==> config.mk <==
export PLATFORM = ihp-sg13g2
export DESIGN_NAME = bcd_cnt_scan_flat
export DESIGN_NICKNAME = d
export VERILOG_FILES = /design/src/rtl/bcd_cnt_scan_pkg.sv /design/src/rtl/bcd_cnt_scan_if.sv /design/src/rtl/bcd_digit_step.sv /design/src/rtl/bcd_cnt_scan.sv /design/src/flat_wrapper.sv
export SDC_FILE = /design/constraint.sdc
export NUM_CORES = 1
export LEC_CHECK = 0
export ABC_AREA = 1
export BUFFER_PORTS_ARGS = -buffer_cell sg13g2_buf_2
export CAP_MARGIN = 20
export CORE_UTILIZATION = 35
export CTS_BUF_LIST = sg13g2_buf_4 sg13g2_buf_8 sg13g2_buf_16
export DETAILED_ROUTE_END_ITERATION = 10
export PLACE_DENSITY_LB_ADDON = 0.2
export SLEW_MARGIN = 15
export SYNTH_ARGS = -nofsm -noshare
export SYNTH_HDL_FRONTEND = slang
export SYNTH_HIERARCHICAL = 1
export SYNTH_SLANG_ARGS = --single-unit
==> constraint.sdc <==
create_clock -name clk_i -period 2.5 [get_ports clk_i]
set_clock_uncertainty 0.15 [all_clocks]
set_input_delay 0.125 -clock clk_i [delete_from_list [all_inputs] [get_ports clk_i]]
set_output_delay 0.125 -clock clk_i [all_outputs]
set_load 0.1 [all_outputs]
==> src/rtl/bcd_cnt_scan_pkg.sv <==
// bcd_cnt_scan_pkg: shared BCD digit type, limits and scanner state for bcd_cnt_scan
package bcd_cnt_scan_pkg;
  typedef logic [3:0] bcd_t;
  localparam bcd_t BCD_MAX = 4'd9;
  typedef enum logic {IDLE, SEND} scan_state_t;
  function automatic logic is_bcd(bcd_t d);
    return d <= BCD_MAX;
  endfunction
endpackage

==> src/rtl/bcd_cnt_scan_if.sv <==
// bcd_cnt_scan_if: digit stream handshake from the scanner to the BCD-to-Excess-3 stage
interface bcd_cnt_scan_if;
  logic [3:0] bcd_o4;
  logic [2:0] dig_idx_o;
  logic       vld_o;
  logic       rdy_i;
  logic       done_o;
  modport master (output bcd_o4, dig_idx_o, vld_o, done_o, input rdy_i);
  modport slave (input bcd_o4, dig_idx_o, vld_o, done_o, output rdy_i);
endinterface

==> src/rtl/bcd_digit_step.sv <==
// bcd_digit_step: one BCD digit +/-1 when ci is set, co flags wrap (9->0 up, 0->9 down)
module bcd_digit_step
  import bcd_cnt_scan_pkg::*;
(
  input  bcd_t d,
  input  logic up,
  input  logic ci,
  output bcd_t q,
  output logic co
);
  logic edge_val;
  assign edge_val = up ? (d == BCD_MAX) : (d == 4'd0);
  assign co = ci & edge_val;
  assign q = !ci ? d : edge_val ? (up ? 4'd0 : BCD_MAX) : up ? d + 4'd1 : d - 4'd1;
endmodule

==> src/rtl/bcd_cnt_scan.sv <==
// bcd_cnt_scan: NUM_DIGITS BCD counter with checked load and MSD-first digit scanner
// Define BCD_CNT_DOWN_EN to add up_i and decimal down-counting.
module bcd_cnt_scan
  import bcd_cnt_scan_pkg::*;
#(
  parameter int NUM_DIGITS = 4
) (
  input  logic                    clk_i,
  input  logic                    rst_ni,
  input  logic                    en_i,
`ifdef BCD_CNT_DOWN_EN
  input  logic                    up_i,
`endif
  input  logic                    ld_i,
  input  logic [4*NUM_DIGITS-1:0] ld_bcd_i,
  output logic [4*NUM_DIGITS-1:0] cnt_o,
  output logic                    carry_o,
  output logic                    ld_err_o,
  input  logic                    scan_req_i,
  bcd_cnt_scan_if.master          scan
);
  logic                    up;
  logic [NUM_DIGITS:0]     c;
  logic [4*NUM_DIGITS-1:0] cnt_n;
  logic                    ld_ok;
  scan_state_t             state, state_n;
  logic [2:0]              idx, idx_n;
  logic [4*NUM_DIGITS-1:0] snap, snap_n, snap_sh;
`ifdef BCD_CNT_DOWN_EN
  assign up = up_i;
`else
  assign up = 1'b1;
`endif
  assign c[0] = en_i;
  for (genvar i = 0; i < NUM_DIGITS; i++) begin : g_dig
    bcd_digit_step u_step (
      .d  (cnt_o[4*i+:4]),
      .up (up),
      .ci (c[i]),
      .q  (cnt_n[4*i+:4]),
      .co (c[i+1])
    );
  end
  always_comb begin
    ld_ok = 1'b1;
    for (int k = 0; k < NUM_DIGITS; k++) ld_ok = ld_ok & is_bcd(ld_bcd_i[4*k+:4]);
  end
  // A load cycle, accepted or not, never steps the count nor raises carry.
  always_ff @(posedge clk_i or negedge rst_ni)
    if (!rst_ni) begin
      cnt_o    <= '0;
      carry_o  <= 1'b0;
      ld_err_o <= 1'b0;
    end else begin
      carry_o  <= !ld_i && c[NUM_DIGITS];
      ld_err_o <= ld_i && !ld_ok;
      cnt_o    <= ld_i ? (ld_ok ? ld_bcd_i : cnt_o) : cnt_n;
    end
  always_ff @(posedge clk_i or negedge rst_ni)
    if (!rst_ni) begin
      state <= IDLE;
      idx   <= '0;
      snap  <= '0;
    end else begin
      state <= state_n;
      idx   <= idx_n;
      snap  <= snap_n;
    end
  always_comb begin
    state_n = state;
    idx_n   = idx;
    snap_n  = snap;
    if (state == IDLE) begin
      state_n = scan_req_i ? SEND : IDLE;
      idx_n   = scan_req_i ? 3'(NUM_DIGITS - 1) : idx;
      snap_n  = scan_req_i ? cnt_o : snap;
    end else if (scan.rdy_i) begin
      state_n = (idx == 3'd0) ? IDLE : SEND;
      idx_n   = (idx == 3'd0) ? 3'd0 : idx - 3'd1;
    end
  end
  assign snap_sh        = snap >> {idx, 2'b00};
  assign scan.vld_o     = (state == SEND);
  assign scan.bcd_o4    = scan.vld_o ? snap_sh[3:0] : 4'd0;
  assign scan.dig_idx_o = scan.vld_o ? idx : 3'd0;
  assign scan.done_o    = scan.vld_o && scan.rdy_i && (idx == 3'd0);
endmodule

==> src/flat_wrapper.sv <==
// flat-port wrapper written by rule: the top's interface ports become plain ports
module bcd_cnt_scan_flat import bcd_cnt_scan_pkg::*;
#(
  parameter int NUM_DIGITS = 4
)
  (clk_i, rst_ni, en_i, ld_i, ld_bcd_i, cnt_o, carry_o, ld_err_o, scan_req_i, scan_bcd_o4, scan_dig_idx_o, scan_vld_o, scan_done_o, scan_rdy_i);
  bcd_cnt_scan_if scan_i ();
  input  logic clk_i;
  input  logic rst_ni;
  input  logic en_i;
  input  logic ld_i;
  input  logic [4*NUM_DIGITS-1:0] ld_bcd_i;
  output logic [4*NUM_DIGITS-1:0] cnt_o;
  output logic carry_o;
  output logic ld_err_o;
  input  logic scan_req_i;
  output wire logic [$bits(scan_i.bcd_o4)-1:0] scan_bcd_o4;
  output wire logic [$bits(scan_i.dig_idx_o)-1:0] scan_dig_idx_o;
  output wire logic [$bits(scan_i.vld_o)-1:0] scan_vld_o;
  output wire logic [$bits(scan_i.done_o)-1:0] scan_done_o;
  input wire logic [$bits(scan_i.rdy_i)-1:0] scan_rdy_i;
  assign scan_bcd_o4 = scan_i.bcd_o4;
  assign scan_dig_idx_o = scan_i.dig_idx_o;
  assign scan_vld_o = scan_i.vld_o;
  assign scan_done_o = scan_i.done_o;
  assign scan_i.rdy_i = scan_rdy_i;
  bcd_cnt_scan #(.NUM_DIGITS(NUM_DIGITS)) u_core (.clk_i(clk_i), .rst_ni(rst_ni), .en_i(en_i), .ld_i(ld_i), .ld_bcd_i(ld_bcd_i), .cnt_o(cnt_o), .carry_o(carry_o), .ld_err_o(ld_err_o), .scan_req_i(scan_req_i), .scan(scan_i));
endmodule
# Yosys cells after proc, flatten, opt, wreduce, memory -nomap -nowiden
# Cells that the tools add are included.
[word_totals]
wordCells = 71
mem_count = 0
regBits = 38
mem_bits_ro = 0
out_inout_bits = 27
in_bits = 22
latchBits = 0
ramBits = 0
[classes]
mul = 0
addsub = 5
n_div = 0
mux = 20
shifts = 1
n_reduce_logical = 18
magnitude_cmp = 4
bitwise_logic = 8
n_eq_ne = 6
[op_table]
columns = ["operator", "n"]
rows = [
  ["4-bit two-way mux", 9],
  ["16-bit two-way mux", 2],
  ["4-bit by 1-bit adder with 4-bit output (second input constant)", 4],
  ["4-bit == test (second input constant)", 4],
  ["4-bit <= comparator (second input constant)", 4],
  ["16-bit by 5-bit >> shifter with 4-bit output", 1],
  ["3-bit two-way mux", 5],
  ["2-bit AND reduction", 6],
  ["2-bit nonzero test", 5],
  ["1-bit bitwise AND", 7],
  ["1-bit logical AND", 4],
  ["1-bit two-way mux", 4],
  ["3-bit zero test", 1],
  ["3-bit by 1-bit subtractor with 3-bit output (second input constant)", 1],
  ["1-bit zero test", 2],
  ["2-bit by 1-bit inequality test with 1-bit output (second input constant)", 1],
  ["2-bit inequality test (second input constant)", 1],
  ["1-bit inverter", 1],
]

# Longest topological paths before layout
[depth]
word_depth = 6
depth_mapped = 14
mapped_depth_nobuf = 14

# Cells and area by module
# Netlist, hierarchy kept.
[by_module_without_submodules]
columns = ["module", "cells_each", "area_per_inst_um2", "seq_area_each_um2", "instances"]
rows = [
  ["bcd_cnt_scan", 200, 3507.2, 1861.6, 1],
  ["bcd_digit_step", 36, 333.8, 0.0, 4],
]

# Worst setup path before layout
# OpenSTA, ideal clock, no wires.
[synth_path]
path_kind = "register -> register"
startpoint = "reg u_core.cnt_o[0]"
endpoint = "reg u_core.cnt_o[13]"
arrival_ns = 1.944
path_slack_ns = 0.285
path_stages_with_launch = 14
required_ns = 2.229
period_less_slack_ns = 2.215
setup_time_ns = 0.121
n_path_buf = 0
path_cell_list = "dfrbpq_1 nand4_1 a21oi_1 inv_1 a21oi_1 inv_1 a21oi_1 and2_1 and2_1 nand2_1 o21ai_1 mux2_1 nand2_2 nand2_1"
[synth_via]
elab_chain_len = 6
[synth_rtl]
columns = ["element", "line", "text"]
rows = [
  ["from (decl)", "bcd_cnt_scan.sv:16", "output logic [4*NUM_DIGITS-1:0] cnt_o,"],
  ["from (signal assigned)", "bcd_cnt_scan.sv:57", "cnt_o <= ld_i ? (ld_ok ? ld_bcd_i : cnt_o) : cnt_n;"],
  ["4-bit == test", "bcd_digit_step.sv:12", "assign edge_val = up ? (d == BCD_MAX) : (d == 4'd0);"],
  ["1-bit bitwise AND", "bcd_digit_step.sv:13", "assign co = ci & edge_val;"],
  ["net u_core.c[1]", "bcd_cnt_scan.sv:23", "logic [NUM_DIGITS:0] c;"],
  ["1-bit bitwise AND", "bcd_digit_step.sv:13", ""],
  ["net u_core.c[2]", "bcd_cnt_scan.sv:23", ""],
  ["1-bit bitwise AND", "bcd_digit_step.sv:13", ""],
  ["net u_core.c[3]", "bcd_cnt_scan.sv:23", ""],
  ["2-bit nonzero test (no line)", "--", ""],
  ["2-bit AND reduction (no line)", "--", ""],
]
# The timed path passes the listed nets, and every way through them passes these cells.
# A chain may end at the register's enable or synchronous reset.

# Final worst setup path
[layout_path]
startpoint = "reg u_core.cnt_o[0]"
endpoint = "reg u_core.cnt_o[9]"
[layout_via]
elab_chain_len = 5
[layout_rtl]
columns = ["element", "line"]
rows = [
  ["4-bit == test", "bcd_digit_step.sv:12"],
  ["1-bit bitwise AND", "bcd_digit_step.sv:13"],
  ["net u_core.c[1]", "bcd_cnt_scan.sv:23"],
  ["1-bit bitwise AND", "bcd_digit_step.sv:13"],
  ["net u_core.c[2]", "bcd_cnt_scan.sv:23"],
  ["2-bit nonzero test (no line)", "--"],
  ["2-bit AND reduction (no line)", "--"],
]
# The timed path passes the listed nets, and every way through them passes these cells.

==> results.py <==
metrics = {
    "status": {
        "outcome": "finished, final reports clean",
    },
    "sta": {
        "holdWs_ns": 0.0287,
        "totalNegativeSetupSlack_ns": 0,
        "tightest_slew_ns": 0.237,
        "relSlewSlack_pct": 90.5,
        "hold_violations": 0,
        "fin_crit_sh_pct": 74.9,
        "rsz0062_at_grt": "false",
        "max_freq_mhz": 534,
        "setup_viol": 0,
        "maxSlewViolCount": 0,
        "fin_crit_ns": 1.87,
        "drv_fanout": 0,
    },
    "finish": {
        "finalNonFillerCells": 444,
        "drive_gt1_share_pct": 24.3,
        "fillers": 839,
        "nets": 466,
        "num_antenna_cells": 0,
        "layout-area-overhead-vs-synth_pct": 18.0,
    },
    "power": {
        "p_total_mw": 2.53,
        "pwr-share-seq_pct": 46.6,
        "p_leak_nw": 497,
        "switchingPower_mw": 0.987,
        "p_clk_share_pct": 10.6,
        "power_density_nw_per_um2": 443,
        "power.internal_mw": 1.54,
        "p_comb_share_pct": 42.8,
        "switching_share_pct": 39.0,
        "ir_worst_vdd_mv": 5.72,
    },
    "routing": {
        "vias": 2337,
        "wl_per_cell_um": 20.2,
        "via_per_inst": 5.26,
        "drtAntennaViolNets": 0,
        "wirelength_um": 8980,
        "first_pass_iters": 4,
        "drcViolationCount": 0,
        "drt-initial-drc-count": 104,
    },
    "cts": {
        "clock-sinks": 38,
        "cts-root-buf": "buf_4",
        "cts_htree_levels": 3,
        "cts_made_buffers": 9,
        "cts.repair.resized": 0,
        "cts_buffer_depth": 2,
        "clock_latency_ns": 0.22,
        "clkTransAtPathRegs_ns": 0.04,
        "cts_tree": "built",
    },
    "global_route": {
        "grt-ovfl-total": 0,
        "antenna_found_initial": 0,
        "grt_pass1_wl_um": 14800,
        "grt_use_total_pct": 5.47,
        "grt_pass1_vias": 2473,
        "grt_start_max_net_pins": 9,
    },
    "run": {
        "max-cap-violations": 0,
    },
    "floorplan": {
        "die_y_um": 153,
        "ios": 49,
        "die_w_um": 153,
        "start_util_pct": 36.5,
        "core-area_sq_um": 13300,
        "die-area_sq_um": 23300,
        "taps": 0,
        "rows": 30,
    },
    "min_path": {
        "min_path_type": "input port to flip-flop",
    },
    "critical_path": {
        "r2r-end": "u_core/cnt_o[9]$_DFFE_PN0P_",
        "end_kind": "flip-flop",
        "crit_arrival_ns": 1.83,
        "worstPathRequired_ns": 2.46,
        "path_max_fanout": 7,
        "worstSetupPathType": "flip-flop to flip-flop",
        "cp-startpoint": "u_core/cnt_o[0]$_DFFE_PN0P_",
        "r2r_slack_ns": 0.63,
        "reg2regPathDepth": 12,
        "rr_startpoint": "u_core/cnt_o[0]$_DFFE_PN0P_",
        "worst_setup_path_start_kind": "flip-flop",
        "endpoint": "u_core/cnt_o[9]$_DFFE_PN0P_",
    },
    "placed_design": {
        "place_hpwl_um": 7310,
        "dp_cells": 430,
        "gp_congestion": 0.484,
        "io_buffers": 48,
    },
    "logic_synthesis": {
        "syn-cell-area_sq_um": 4840,
        "netlist_instances": 344,
        "synth_warnings": 8,
        "synthDistinctLibCells": 25,
        "synth_seq_cells": 38,
        "syn_avg_cell_area_sq_um": 14.1,
        "synth-seq-area-share_pct": 38.4,
    },
}
## worst min-delay path by stage
stage                               start  cells after the start                     endpoint  slack [ns]
6_report                      ld_bcd_i[3]                      4  u_core/cnt_o[3]$_DFFE_PN0P_        0.03
5_1_grt                       ld_bcd_i[3]                      4  u_core/cnt_o[3]$_DFFE_PN0P_        0.02
4_1_cts                       ld_bcd_i[0]                      4  u_core/cnt_o[0]$_DFFE_PN0P_        0.02
3_5_place_dp    u_core/idx[2]$_DFFE_PN0P_                      1    u_core/idx[2]$_DFFE_PN0P_        0.14
3_3_place_gp   u_core/snap[4]$_DFFE_PN0P_                      2   u_core/snap[4]$_DFFE_PN0P_        0.14
2_1_floorplan                      rst_ni                      0     u_core/carry_o$_DFF_PN0_        0.07
## power by group through the flow
stage	Combinational (mW)	Sequential [mW]	Clock, mW
finish	1.08	1.18	0.270
global route	1.16	1.20	0.305
CTS	1.09	1.18	0.282
detailed placement	1.08	1.19	0
global placement	1.07	1.19	0
floorplan	0.709	1.33	0
## layout make-up
| class | count | area, sq um | share of cell area [%] |
|---|---|---|---|
| clock inverter | 2 | 10.9 | 0.191 |
| inverter | 38 | 238 | 4.16 |
| multi-input combinational | 257 | 2630 | 46.1 |
| sequential | 38 | 1860 | 32.6 |
| clock buffer | 9 | 131 | 2.29 |
| tie | 28 | 203 | 3.56 |
| timing repair buffer | 72 | 637 | 11.1 |
## state kept, by name, summed over array words and instances (netlist names)
register	cells
u_core/cnt_o	16
u_core/snap	16
u_core/idx	3
u_core/carry_o	1
u_core/ld_err_o	1
u_core/scan.vld_o	1
## placed cells by master (no fill, tap or decap), types with 19 or more instances in the layout
master	count
nand3_1	33
mux2_1	28
a21oi_1	21
buf_1	21
nand2_2	19
dfrbpq_1	38
nand2_1	56
buf_2	48
tiehi	28
inv_1	31
## stage by stage
step / setup WS, ns / area, sq um / util (%)
global route: 0.367 / 5710 / 43.0
global placement: 0.676 / 5520 / 41.6
detailed placement: 0.615 / 5520 / 41.6
floorplan: 0.285 / 5040 / -
CTS: 0.589 / 5710 / 43.0
finish: 0.628 / 5710 / 43.0
## worst max-delay path, cell delays in order (launching register included)
cell and delay (ns):
dfrbpq_1 0.28, nand4_1 0.22, a21oi_1 0.26, inv_1 0.07, a21oi_1 0.10, buf_1 0.15, and2_1 0.12, and2_1 0.10
nand2_1 0.06, o21ai_1 0.05, mux2_1 0.12, nand2_2 0.05, nand2_1 0.04
## Yosys cell counts, drive strengths merged
library cell / number / area share [%]
buf: 10 / 2.1
xor2: 8 / 2.4
a21o: 1 / 0.26
and2: 9 / 1.7
a21oi: 25 / 5.1
nor2: 33 / 6.1
o21ai: 16 / 3.0
dfrbpq: 38 / 38
nand3: 33 / 6.2
nor2b: 9 / 1.7
xnor2: 4 / 1.2
inv: 38 / 4.9
mux2: 28 / 10
nand4: 4 / 0.90
nand2: 75 / 13
tiehi: 1 / 0.15
nand2b: 12 / 2.7
## routing by layer
layer	track usage (%)	up-vias	routed length, um
Metal5	0	-	0
Metal4	0	0	147
Metal3	9.43	25	4170
Metal2	12.9	996	4660
Metal1	-	1316	-
## cell families (layout without fill, tap and decap cells)
kind of cell | count (synthesis) | count (layout) | share of synthesized area, %
compound gates | 42 | 42 | 8.39
buf+inv | 48 | 121 | 7.04
mux | 28 | 28 | 10.5
flops | 38 | 38 | 38.4
xor+xnor | 12 | 12 | 3.60
other cells | 1 | 28 | 0.150
simple gates | 175 | 175 | 31.9
## timing repair
item	in CTS	in global routing
setup endpoints to repair	0	0
setup buffers	0	0
hold endpoints to repair	5	0
hold buffers	3	0
Power figures use the tool's default switching activity.
